--- config.mk ---
export PLATFORM = asap7
export DESIGN_NAME = l2_request_arbiter
export DESIGN_NICKNAME = d
export VERILOG_FILES = /design/src/rtl/l2_request_arbiter_pkg.sv /design/src/rtl/l2_request_arbiter_rr_arbiter.sv /design/src/rtl/l2_request_arbiter.sv
export SDC_FILE = /design/constraint.sdc
export NUM_CORES = 1
export LEC_CHECK = 0
export ABC_AREA = 1
export BUFFER_PORTS_ARGS = -buffer_cell BUFx4_ASAP7_75t_R
export CAP_MARGIN = 20
export CORE_ASPECT_RATIO = 0.75
export CORE_MARGIN = 1
export CORE_UTILIZATION = 35
export CORNER = TC
export DETAILED_ROUTE_END_ITERATION = 8
export SKIP_CTS_REPAIR_TIMING = 1
export SYNTH_ARGS = -nofsm -noshare
export SYNTH_HDL_FRONTEND = slang
export SYNTH_HIERARCHICAL = 1
export SYNTH_MINIMUM_KEEP_SIZE = 0
export SYNTH_SLANG_ARGS = --single-unit
--- constraint.sdc ---
# times in ps, capacitances in fF
create_clock -name clk -period 1070 [get_ports clk]
set_input_delay 214 -clock clk [delete_from_list [all_inputs] [get_ports clk]]
set_output_delay 214 -clock clk [all_outputs]
set_load 5 [all_outputs]
--- src/rtl/l2_request_arbiter_pkg.sv ---
// Shared defaults and helpers for the L2 request arbiter and its round-robin core.
// Parameter defaults are overridden at instantiation from the gpgpu top-level defines.
package l2_request_arbiter_pkg;

    localparam int unsigned L2A_DEF_NUM_REQUESTERS  = 32'd4;
    localparam int unsigned L2A_DEF_PACKET_WIDTH    = 32'd64;
    localparam int unsigned L2A_DEF_MAX_OUTSTANDING = 32'd4;

    // Index of the set bit in a one-hot vector (zero when the vector is empty).
    function automatic int unsigned onehot_to_index(input logic [31:0] onehot);
        int unsigned idx;
        idx = 32'd0;
        for (int unsigned i = 0; i < 32; i++) begin
            if (onehot[i]) begin
                idx = i;
            end else begin
                idx = idx;
            end
        end
        return idx;
    endfunction

endpackage

--- src/rtl/l2_request_arbiter_rr_arbiter.sv ---
// Rotating-priority arbiter: the entry after the last winner has top priority.
// The pointer only moves when the caller signals that the grant was consumed.
module rr_arbiter
    import l2_request_arbiter_pkg::*;
#(
    parameter int unsigned NUM_ENTRIES = L2A_DEF_NUM_REQUESTERS
) (
    input  logic                   clk,
    input  logic                   reset,
    input  logic [NUM_ENTRIES-1:0] request,
    input  logic                   update_lru,
    output logic [NUM_ENTRIES-1:0] grant_oh
);

    localparam int unsigned IDX_W = (NUM_ENTRIES > 32'd1) ? $clog2(NUM_ENTRIES) : 32'd1;
    localparam logic [IDX_W-1:0] LAST_IDX = IDX_W'(NUM_ENTRIES - 32'd1);

    logic [IDX_W-1:0] last_grant_q;
    logic [IDX_W-1:0] last_grant_d;

    // Scan from last_grant+1 with wrap; first requesting entry wins.
    always_comb begin
        logic             found;
        logic [IDX_W-1:0] cand;
        grant_oh = '0;
        found    = 1'b0;
        cand     = '0;
        for (int unsigned off = 1; off <= NUM_ENTRIES; off++) begin
            cand = IDX_W'((32'(last_grant_q) + off) % NUM_ENTRIES);
            if (!found && request[cand]) begin
                grant_oh[cand] = 1'b1;
                found          = 1'b1;
            end else begin
                found = found;
            end
        end
    end

    // Pointer next state: follow the winner only on a consumed grant.
    always_comb begin
        if (update_lru) begin
            last_grant_d = IDX_W'(onehot_to_index(32'(grant_oh)));
        end else begin
            last_grant_d = last_grant_q;
        end
    end

    // Pointer register; reset makes entry 0 the first to be served.
    always_ff @(posedge clk) begin
        if (reset) begin
            last_grant_q <= LAST_IDX;
        end else begin
            last_grant_q <= last_grant_d;
        end
    end

endmodule

--- src/rtl/l2_request_arbiter.sv ---
// Shares the single L2 request port among all cores: round-robin selection,
// per-requester outstanding-request credit, and one registered output stage.
module l2_request_arbiter
    import l2_request_arbiter_pkg::*;
#(
    parameter int unsigned NUM_REQUESTERS  = L2A_DEF_NUM_REQUESTERS,
    parameter int unsigned PACKET_WIDTH    = L2A_DEF_PACKET_WIDTH,
    parameter int unsigned MAX_OUTSTANDING = L2A_DEF_MAX_OUTSTANDING,
    localparam int unsigned RID_W = (NUM_REQUESTERS > 32'd1) ? $clog2(NUM_REQUESTERS) : 32'd1
) (
    input  logic                                 clk,
    input  logic                                 reset,
    input  logic [NUM_REQUESTERS-1:0]            req_valid,
    input  logic [NUM_REQUESTERS*PACKET_WIDTH-1:0] req_packet,
    output logic [NUM_REQUESTERS-1:0]            req_ready,
    output logic                                 out_valid,
    output logic [PACKET_WIDTH-1:0]              out_packet,
    output logic [RID_W-1:0]                     out_requester,
    input  logic                                 out_ready,
    input  logic                                 rsp_valid,
    input  logic [RID_W-1:0]                     rsp_requester,
    output logic [NUM_REQUESTERS-1:0]            credit_stall
);

    localparam int unsigned CNT_W = $clog2(MAX_OUTSTANDING + 32'd1);
    localparam logic [CNT_W-1:0] MAX_CNT = CNT_W'(MAX_OUTSTANDING);

    logic [NUM_REQUESTERS-1:0][CNT_W-1:0] cnt_q;
    logic [NUM_REQUESTERS-1:0][CNT_W-1:0] cnt_d;
    logic                                 out_valid_q;
    logic                                 out_valid_d;
    logic [PACKET_WIDTH-1:0]              out_packet_q;
    logic [PACKET_WIDTH-1:0]              out_packet_d;
    logic [RID_W-1:0]                     out_requester_q;
    logic [RID_W-1:0]                     out_requester_d;

    logic                                 load_en_s;
    logic                                 accept_s;
    logic [NUM_REQUESTERS-1:0]            eligible_s;
    logic [NUM_REQUESTERS-1:0]            grant_s;
    logic [NUM_REQUESTERS-1:0]            rsp_hit_s;
    logic [NUM_REQUESTERS-1:0]            cnt_zero_s;
    logic [RID_W-1:0]                     grant_idx_s;
    logic [PACKET_WIDTH-1:0]              pkt_arr_s [NUM_REQUESTERS];

    for (genvar g = 0; g < NUM_REQUESTERS; g++) begin : g_unpack
        assign pkt_arr_s[g] = req_packet[g*PACKET_WIDTH +: PACKET_WIDTH];
    end

    rr_arbiter #(
        .NUM_ENTRIES (NUM_REQUESTERS)
    ) u_rr_arbiter (
        .clk        (clk),
        .reset      (reset),
        .request    (eligible_s),
        .update_lru (accept_s),
        .grant_oh   (grant_s)
    );

    // Eligibility, credit status and response decode per requester.
    always_comb begin
        eligible_s   = '0;
        credit_stall = '0;
        rsp_hit_s    = '0;
        cnt_zero_s   = '0;
        for (int unsigned i = 0; i < NUM_REQUESTERS; i++) begin
            credit_stall[i] = (cnt_q[i] == MAX_CNT);
            eligible_s[i]   = req_valid[i] && (cnt_q[i] != MAX_CNT);
            rsp_hit_s[i]    = rsp_valid && (rsp_requester == RID_W'(i));
            cnt_zero_s[i]   = (cnt_q[i] == {CNT_W{1'b0}});
        end
    end

    // Handshake: accept only when the output register is free or draining.
    always_comb begin
        load_en_s = !out_valid_q || out_ready;
        if (load_en_s && !reset) begin
            req_ready = grant_s;
        end else begin
            req_ready = '0;
        end
        accept_s    = |req_ready;
        grant_idx_s = RID_W'(onehot_to_index(32'(grant_s)));
    end

    // Outstanding counters; a response arriving with zero outstanding is dropped.
    always_comb begin
        cnt_d = cnt_q;
        for (int unsigned i = 0; i < NUM_REQUESTERS; i++) begin
            if (req_ready[i] && rsp_hit_s[i]) begin
                cnt_d[i] = cnt_q[i];
            end else if (req_ready[i]) begin
                cnt_d[i] = cnt_q[i] + CNT_W'(1);
            end else if (rsp_hit_s[i] && !cnt_zero_s[i]) begin
                cnt_d[i] = cnt_q[i] - CNT_W'(1);
            end else begin
                cnt_d[i] = cnt_q[i];
            end
        end
    end

    // Output stage next state: load on accept, clear valid on a bare drain, else hold.
    always_comb begin
        out_valid_d     = out_valid_q;
        out_packet_d    = out_packet_q;
        out_requester_d = out_requester_q;
        if (accept_s) begin
            out_valid_d     = 1'b1;
            out_packet_d    = pkt_arr_s[grant_idx_s];
            out_requester_d = grant_idx_s;
        end else if (out_ready) begin
            out_valid_d = 1'b0;
        end else begin
            out_valid_d = out_valid_q;
        end
    end

    // State registers.
    always_ff @(posedge clk) begin
        if (reset) begin
            cnt_q           <= '0;
            out_valid_q     <= 1'b0;
            out_packet_q    <= '0;
            out_requester_q <= '0;
        end else begin
            cnt_q           <= cnt_d;
            out_valid_q     <= out_valid_d;
            out_packet_q    <= out_packet_d;
            out_requester_q <= out_requester_d;
        end
    end

    assign out_valid     = out_valid_q;
    assign out_packet    = out_packet_q;
    assign out_requester = out_requester_q;

    // A response for a requester with nothing outstanding indicates an L2 protocol slip.
    always_ff @(posedge clk) begin
        if (!reset) begin
            assert (!(|(rsp_hit_s & cnt_zero_s)))
            else $warning("l2_request_arbiter: response for requester %0d with no outstanding request",
                          rsp_requester);
        end else begin
        end
    end

    if ((32'd1 << RID_W) > NUM_REQUESTERS) begin : g_rid_range_chk
        // Out-of-range requester ids decode to no counter; report them.
        always_ff @(posedge clk) begin
            if (!reset) begin
                assert (!(rsp_valid && (32'(rsp_requester) >= NUM_REQUESTERS)))
                else $error("l2_request_arbiter: response requester id %0d out of range", rsp_requester);
            end else begin
            end
        end
    end

endmodule

=== Yosys cells after proc, flatten, opt, wreduce, memory -nomap -nowiden ===
Index checks and enable logic that the tools add are counted.
Widths: inputs -> output; s select.

* Multiply operators: 0
* Reduce and logical (&&, ||, !) cells: 49
* Muxes and demuxes: 40
* Bitwise gates (word level): 8
* Add/subtract/negate cells: 12
* Shift-type cells: 0
* Eq/ne operators: 11
* Div/mod/pow operators: 0
* Magnitude comparators: 9

{| class="wikitable"
|+ Operators by type and width
! kind !! count
|-
| $bmux 64 s2 || 1
|-
| $mux 64 || 2
|-
| $logic_and 1x1->1 || 24
|-
| $mux 3 || 8
|-
| $mux 4 || 5
|-
| $mux 1 || 14
|-
| $add 3x1->3 const B || 4
|-
| $eq 3x3->1 const B || 4
|-
| $logic_not 3->1 || 4
|-
| $lt 2x3->1 const B || 4
|-
| $ne 3x3->1 const B || 4
|-
| $or 4x4->4 || 3
|-
| $sub 3x1->3 const B || 4
|-
| $reduce_bool 2->1 || 5
|-
| $logic_not 1->1 || 9
|-
| $bmux 1 s2 || 4
|-
| $demux 1 s2 || 4
|-
| $ge 2x1->1 const B || 4
|-
| $reduce_and 2->1 || 4
|-
| $add 2x1->2 const B || 2
|-
| $add 2x2->2 const B || 2
|-
| $eq 2x2->1 const B || 2
|-
| $mux 2 || 2
|-
| $not 1->1 || 4
|-
| 6 further kinds || 6
|}

* Bits in read-only memories: 0
* Latch bits: 0
* Memories kept: 0
* Memory bits (writable): 0
* Word-level logic and storage cells: 137
* Output and inout bits: 75
* Flip-flop bits (word level): 81
* Bits of input ports: 266

=== Logic depth before layout (Yosys ltp) ===
Gate-level depths: netlist of run 1.

* Depth after elaboration: 21
* Depth in mapped cells: 20
* Mapped depth without buffers: 18

=== Hierarchy ===
The synthesis of run 1 kept the hierarchy.

{| class="wikitable"
|+ Modules (own cells, without submodules)
! module !! times used !! cells each !! area each (um2) !! seq. area each (um2)
|-
| l2_request_arbiter || 1 || 850 || 92.977 || 23.036
|-
| rr_arbiter || 1 || 74 || 9.083 || 0.583
|}

=== Least setup slack after synthesis of run 1 ===
Ideal clock, no wire load.

* Path kind: in2out
* Start: in req_valid[1]
* End: out req_ready[1]
* Data required time: 856.0 ps
* Cell stages on the path: 11
* Data arrival time: 483.6 ps
* Slack: 372.4 ps
* Path buffers: 1
* Cell sequence: OA21x2 INVx1 NOR2x2 OAI21x1 NAND2x2 NOR2x2 NAND3x1 NAND3x2 BUFx2 INVx1 NOR2x2

* Cells in the longest elaborated chain, start to end: 14
* Elaborated cells on any way between the ends: 26
* Classes of those cells: mux: 16; bitwise: 3; reduce/logical: 7

{| class="wikitable"
|+ Ends and longest elaborated chain
! element !! line !! text
|-
| start, declared || l2_request_arbiter.sv:13 || <nowiki>input logic [NUM_REQUESTERS-1:0] req_valid,</nowiki>
|-
| $logic_and 1x1->1 (*) || l2_request_arbiter.sv:68 || <nowiki>eligible_s[i] = req_valid[i] && (cnt_q[i] != MAX_CNT);</nowiki>
|-
| $bmux 1 s2 || l2_request_arbiter_rr_arbiter.sv:30 || <nowiki>if (!found && request[cand]) begin</nowiki>
|-
| $mux 1 (not written as such) || l2_request_arbiter_rr_arbiter.sv:30 ||
|-
| $mux 1 || l2_request_arbiter_rr_arbiter.sv:30 ||
|-
| $logic_not 1->1 || l2_request_arbiter_rr_arbiter.sv:30 ||
|-
| $logic_and 1x1->1 || l2_request_arbiter_rr_arbiter.sv:30 ||
|-
| $mux 1 || l2_request_arbiter_rr_arbiter.sv:30 ||
|-
| $logic_not 1->1 || l2_request_arbiter_rr_arbiter.sv:30 ||
|-
| $logic_and 1x1->1 || l2_request_arbiter_rr_arbiter.sv:30 ||
|-
| $mux 1 || l2_request_arbiter_rr_arbiter.sv:30 ||
|-
| $logic_not 1->1 || l2_request_arbiter_rr_arbiter.sv:30 ||
|-
| $logic_and 1x1->1 || l2_request_arbiter_rr_arbiter.sv:30 ||
|-
| $mux 4 (*) || l2_request_arbiter_rr_arbiter.sv:30 ||
|-
| named net grant_s[1] || l2_request_arbiter.sv:40 || <nowiki>logic [NUM_REQUESTERS-1:0] grant_s;</nowiki>
|-
| $mux 4 (*) || l2_request_arbiter.sv:77 || <nowiki>if (load_en_s && !reset) begin</nowiki>
|-
| end, declared || l2_request_arbiter.sv:15 || <nowiki>output logic [NUM_REQUESTERS-1:0] req_ready,</nowiki>
|}

The timed path passes the listed nets; every way through them passes the cells marked *. The select of a mux whose other input is x is not followed.

=== Worst setup path after layout of run 1 ===
* Start: in req_valid[3]
* End: out req_ready[3]

* Cells in the longest elaborated chain, start to end: 14
* Elaborated cells on any way between the ends: 26
* Classes of those cells: mux: 16; bitwise: 3; reduce/logical: 7

{| class="wikitable"
|+ Ends and longest elaborated chain
! element !! line !! text
|-
| $logic_and 1x1->1 (*) || l2_request_arbiter.sv:68 ||
|-
| named net eligible_s[3] || l2_request_arbiter.sv:39 || <nowiki>logic [NUM_REQUESTERS-1:0] eligible_s;</nowiki>
|-
| $bmux 1 s2 || l2_request_arbiter_rr_arbiter.sv:30 ||
|-
| $mux 1 (not written as such) || l2_request_arbiter_rr_arbiter.sv:30 ||
|-
| $mux 1 || l2_request_arbiter_rr_arbiter.sv:30 ||
|-
| $logic_not 1->1 || l2_request_arbiter_rr_arbiter.sv:30 ||
|-
| $logic_and 1x1->1 || l2_request_arbiter_rr_arbiter.sv:30 ||
|-
| $mux 1 || l2_request_arbiter_rr_arbiter.sv:30 ||
|-
| $logic_not 1->1 || l2_request_arbiter_rr_arbiter.sv:30 ||
|-
| $logic_and 1x1->1 || l2_request_arbiter_rr_arbiter.sv:30 ||
|-
| $mux 1 || l2_request_arbiter_rr_arbiter.sv:30 ||
|-
| $logic_not 1->1 || l2_request_arbiter_rr_arbiter.sv:30 ||
|-
| $logic_and 1x1->1 || l2_request_arbiter_rr_arbiter.sv:30 ||
|-
| $mux 4 (*) || l2_request_arbiter_rr_arbiter.sv:30 ||
|-
| named net grant_s[3] || l2_request_arbiter.sv:40 ||
|-
| $mux 4 (*) || l2_request_arbiter.sv:77 ||
|}

Marks and branches as above.

==> results.cfg, run 1 <==
[placement]
io_buffers = 340
place.gp.congestion = 0.554
detailed_place_hpwl_mm = 2.32

[cells_and_area]
fin_nets = 1483
antenna_cells = 0
multi_input_area_um2 = 68.2
fill_cells = 1563
layout_commonest_cell = BUFx4
final_layout_size_suffix_gt1_frac = 0.467
regArea_um2 = 23.6
area_delta_synth_final_pct = 34.3
layout_common_cells = 349 x BUFx4, 111 x OA21x2, 103 x INVx1

[global_routing]
grt_util_m4 = 0.0592
first_global_vias = 8449
grt.busiest_layer = M2
grt_max_degree = 130
grt_pass1_wl_mm = 4.64
grt_use_total = 0.101
overflow = 0
use_m3 = 0.157
grtUsagem2 = 0.237

[die]
std_cell_rows = 54
die_h_um = 16.8
io_pins = 341
die_area_um2 = 365
initial_core_util = 0.356
core_area_um2 = 287
die_w_um = 21.7

[logic_synthesis]
synth-compound-area-share = 0.307
synthAdderAreaFrac = 0
syn_area_per_cell_um2 = 0.110
yosys.area.top_type = DFFHQNx1
synth.area.top_cells = DFFHQNx1 23%, OA21x2 11%, NOR2x1 8.7%
synth_cell_types = 29
yosysSeqAreaShare = 0.231
synth.top_cell.area_share = 0.231
syn_area_um2 = 102
yosys.area_share.simple = 0.346
ys.flop_type = DFFHQNx1
yosys_warnings = 33
synth_seq_cells = 81
syn-num-nets = 1190
synth_comb_area_leader = simple AND/OR/NAND/NOR gates
synthArstFlopShare = 0
synthXorXnorAreaFrac = 0.0143
syn_inst = 924

[route]
drt-pass1-iter-count = 4
wl_m2_mm = 1.23
first_iter_violations = 126
drcViolationCount = 0
wl_mm = 3.09
ant_nets = 0
wl_m4_um = 438
viasPerCell = 6.79
post_drt_wl_per_cell_um = 2.32
vias = 9035
wl_m3_mm = 1.16

[timing]
maxSlewViolCount = 0
skew_ps = 5.34
tightest_slew_ps = 228
fin_crit_ps = 803
finalSetupViolCount = 0
timing.final.hold_violations = 0
period_share = 0.750
rsz0062_at_grt = no
max_slew_margin = 0.286
clock.fmax_ghz = 1.25
holdWs_ps = 63.4
finalSetupTns_ps = 0

[worst_setup_path]
cp_cell_sequence = BUFx4 -> OA21x2 -> INVx1 -> NOR2x1 -> OAI21x1 -> NAND2x2 -> NOR2x2 -> NAND3x1 -> NAND3x2 -> INVx1 -> BUFx3 -> NOR2x2 -> BUFx4
critPathCaptureType = primary output
worstPathMaxFanout = 42
critPathKind = in2out
crit_slowest_cell = BUFx3
path_buf_inv = 5
crit_arrival_ps = 589
cp-start-kind = primary input
cp_top_family = simple AND/OR/NAND/NOR gates
required_ps = 856
max_stage_delay_ps = 52

[clock_tree]
clock_latency_ps = 67
clock-root-buffer = BUFx4
cts.clk_slew.worst_paths_ps = 28
cts.htree.levels = 3
clockBufferDepth = 2
cts_tree = built
cts_buffers = 9
cts.sinks = 81

[run_status]
status = finished, final reports clean

[run]
maxCapViolCount = 0

[worst_hold_path]
hold_class = reg2reg
worst paths after layout:
path / from / end / slack [ps] / cells after the start
worst max-delay path: req_valid[3] / req_ready[3] / 267 / 13
worst min-delay path: out_packet[50] / out_packet[50] / 63 / 2
worst max register to register: cnt_q[3] / out_packet[38] / 393 / 16
worst min register to register: out_packet[50] / out_packet[50] / 63 / 2
tightest hold or removal path, cell delays in order (launching register included):
cell      delay [ps]
DFFHQNx1          54
OR3x1             19
OAI21x1            7
stage by stage:
stage,setup WS [ps],cells,cell area (um^2),util
2_1_floorplan,372,924,102,-
3_3_place_gp,259,1314,135,0.472
3_5_place_dp,257,1314,135,0.472
4_1_cts,256,1330,137,0.478
5_1_grt,250,1330,137,0.478
6_report,267,1330,137,0.478
flip-flops by register name, summed over array words and instances, names as in the netlist:
| name | count |
|---|---|
| cnt_q | 12 |
| out_packet | 64 |
| out_valid | 1 |
| u_rr_arbiter/last_grant_q | 2 |
| out_requester | 2 |
synth_stat cells, drive strengths merged (5+ instances only):
cell type / instances
NOR3: 5
AOI21: 48
AND3: 9
NAND2: 95
AO21: 27
OR3: 80
OR2: 28
NAND3: 12
OA21: 111
INV: 111
AOI22: 25
BUF: 64
AND2: 36
DFFHQN: 81
XOR2: 8
NOR2: 111
OAI21: 70
logic make-up (layout without fill, tap and decap cells):
logic type / after synthesis / in the layout
AND/OR/NAND/NOR: 376 / 376
AO/OA/AOI/OAI: 283 / 283
buffers and inverters: 175 / 473
flip-flops: 81 / 81
XOR/XNOR: 9 / 9
final cells by class:
type,count,area share
Tap cell,108,0.0230
Timing Repair Buffer,346,0.258
Multi-Input combinational cell,668,0.497
Sequential cell,81,0.172
Clock inverter,1,0.000532
Clock buffer,15,0.0118
Inverter,111,0.0366
routing by layer:
layer,up-vias,share of wire
M1,3599,-
M2,4562,0.40
M3,652,0.37
M4,222,0.14
M5,0,0.085
M6,0,0
M7,-,0
Power of run 1 is not shown: default switching activity piles up to over one toggle a cycle in this logic, so the estimate is an artifact.
==> run 2, diff against run 1 <==
ABC_AREA = 0   (was 1)
clock period = 830 ps   (was 1070 ps; I/O delays follow)
==> run 2 against run 1 <==
Effect of this change:
- worst setup slack got worse by 68 ps
- global-route usage up 0.76 points
- die area decreased by 19%
- via count fell by 14%
- synthesized cell count decreased by 24%
- clock skew shrank 0.77 ps
- flip-flop and latch count unchanged
- largest cell class unchanged
==> results.cfg, run 2 <==
[route]
wl_m2_mm = 1.05
drt-pass1-iter-count = 4
vias = 7790
wl_m4_um = 450
wl_m3_um = 973
wl_mm = 2.74
post_drt_wl_per_cell_um = 2.51
first_iter_violations = 206
drcViolationCount = 0
viasPerCell = 7.13
ant_nets = 0

[power]
switchingPower_uw = 158
p_comb_frac = 0.497
p_sw_frac = 0.341
power.total_uw = 464
p_leak_nw = 112
p_seq_frac = 0.342
vdd_drop_max_uv = 1020
p_clk_frac = 0.161
power.density_nw_per_um2 = 4030
p_int_uw = 306

[timing]
finalSetupTns_ps = 0
timing.final.hold_violations = 0
tightest_slew_ps = 285
skew_ps = 4.57
finalSetupViolCount = 0
period_share = 0.760
clock.fmax_ghz = 1.59
max_slew_margin = 0.108
maxSlewViolCount = 0
fin_crit_ps = 631
rsz0062_at_grt = no

[logic_synthesis]
synth_common_cells = 115 x AND2x2, 93 x INVx1, 83 x AO21x1, 81 x DFFHQNx1, 53 x OR3x1
synthArstFlopShare = 0
syn-num-nets = 964
synth.area.top_cells = DFFHQNx1 29%, AND2x2 12%, AO21x1 9.0%
ys.flop_type = DFFHQNx1
synth_seq_cells = 81
yosys.area.top_type = DFFHQNx1
synth.most_common_cell = AND2x2
yosys_warnings = 33
syn_area_um2 = 80.8
syn_inst = 698
yosysSeqAreaShare = 0.292
syn_area_per_cell_um2 = 0.116
synth.top_cell.area_share = 0.292
synth_cell_types = 31

[clock_tree]
cts_tree = built
clockBufferDepth = 2
cts.htree.levels = 3
cts.clk_slew.worst_paths_ps = 25
clock_latency_ps = 66
cts.sinks = 81
clock-root-buffer = BUFx4
cts_buffers = 9

[run]
maxCapViolCount = 0

[global_routing]
grt_use_total = 0.109
overflow = 0
first_global_vias = 7202
grt_pass1_wl_mm = 4.02
grt_max_degree = 66

[die]
initial_core_util = 0.356
die_w_um = 19.5
std_cell_rows = 48
core_area_um2 = 227
die_h_um = 15.2
io_pins = 341
die_area_um2 = 296

[cells_and_area]
layout_common_cells = 349 x BUFx4, 115 x AND2x2, 93 x INVx1
final_layout_size_suffix_gt1_frac = 0.580
instances_no_fill = 1092
finish.utilization = 0.507
largest_register_ffs = 64
layout_commonest_cell = BUFx4
final_area_um2 = 115
antenna_cells = 0
area_delta_synth_final_pct = 42.3
fin_nets = 1257

[placement]
io_buffers = 340
postPlaceCellArea_um2 = 113
place.gp.congestion = 0.593
placed_cells = 1076
detailed_place_hpwl_mm = 2.06

[worst_hold_path]
hold_class = reg2reg
min_to = out_packet[1]
hold_depth = 2
min_from = out_packet[1]

[worst_setup_path]
critPathCaptureType = flop
crit_arrival_ps = 682
critPathKind = in2reg
cp-startpoint = req_valid[1]
r2r_setup_slack_ps = 205
reg2reg_depth = 9
r2r_start = cnt_q[4]
worstPathMaxFanout = 44
required_ps = 881
r2r-end = out_packet[59]
cp-start-kind = primary input

[run_status]
status = finished, final reports clean
## run 2: cell families after synthesis
group,synth area share
buffers and inverters,0.120
AOI/OAI and AO/OA,0.359
DFF,0.292
and+or+nand+nor,0.228
## run 2: worst max-delay path by stage
| stage | to | slack, ps | depth (start not counted) |
|---|---|---|---|
| 2_1_floorplan | req_ready[3] | 294 | 9 |
| 3_3_place_gp | out_packet[1] | 146 | 10 |
| 3_5_place_dp | out_packet[59] | 140 | 10 |
| 4_1_cts | req_ready[1] | 207 | 8 |
| 5_1_grt | out_packet[59] | 179 | 10 |
| 6_report | out_packet[59] | 199 | 10 |
## run 2: worst max-delay path, stage by stage
cell and delay [ps]:
BUFx4 22, INVx1 10, NOR2x1 25, NOR2x1 20, AO21x1 19, OA211x2 58
INVx2 91, NAND2x1 157, OA22x2 53, AO32x1 25
## run 2: power groups by stage
stage | clock network, mW | logic, mW | registers [mW]
finish | 0.0745 | 0.231 | 0.159
global route | 0.0792 | 0.240 | 0.160
CTS | 0.0760 | 0.232 | 0.159
detailed placement | 0 | 0.232 | 0.164
global placement | 0 | 0.232 | 0.164
floorplan | 0 | 0.154 | 0.163
## run 2: layout make-up
class	count	area [um^2]
inverter	96	4.27
tap	96	2.80
clock buffer	15	1.62
sequential	81	23.6
timing repair buffer	345	35.1
multi-input combinational	458	47.5
fill	1220	112
clock inverter	1	0.0729
## run 2: layer usage
metal | up-vias | share of wire | GRT usage
M4 | 206 | 0.16 | 0.0741
M2 | 3919 | 0.38 | 0.244
M5 | 6 | 0.094 | 0.0634
M7 | - | 0 | 0
M1 | 3046 | - | -
M3 | 609 | 0.35 | 0.162
M6 | 4 | 0.0011 | 0.00148
## run 2: per-stage QoR
step	setup slack [ps]	hold slack, ps
6_report	199	63.1
5_1_grt	179	65.2
4_1_cts	207	63.3
3_5_place_dp	140	63.4
3_3_place_gp	146	62.9
2_1_floorplan	294	67.6
Note: power is estimated with default switching activity, not from simulation.
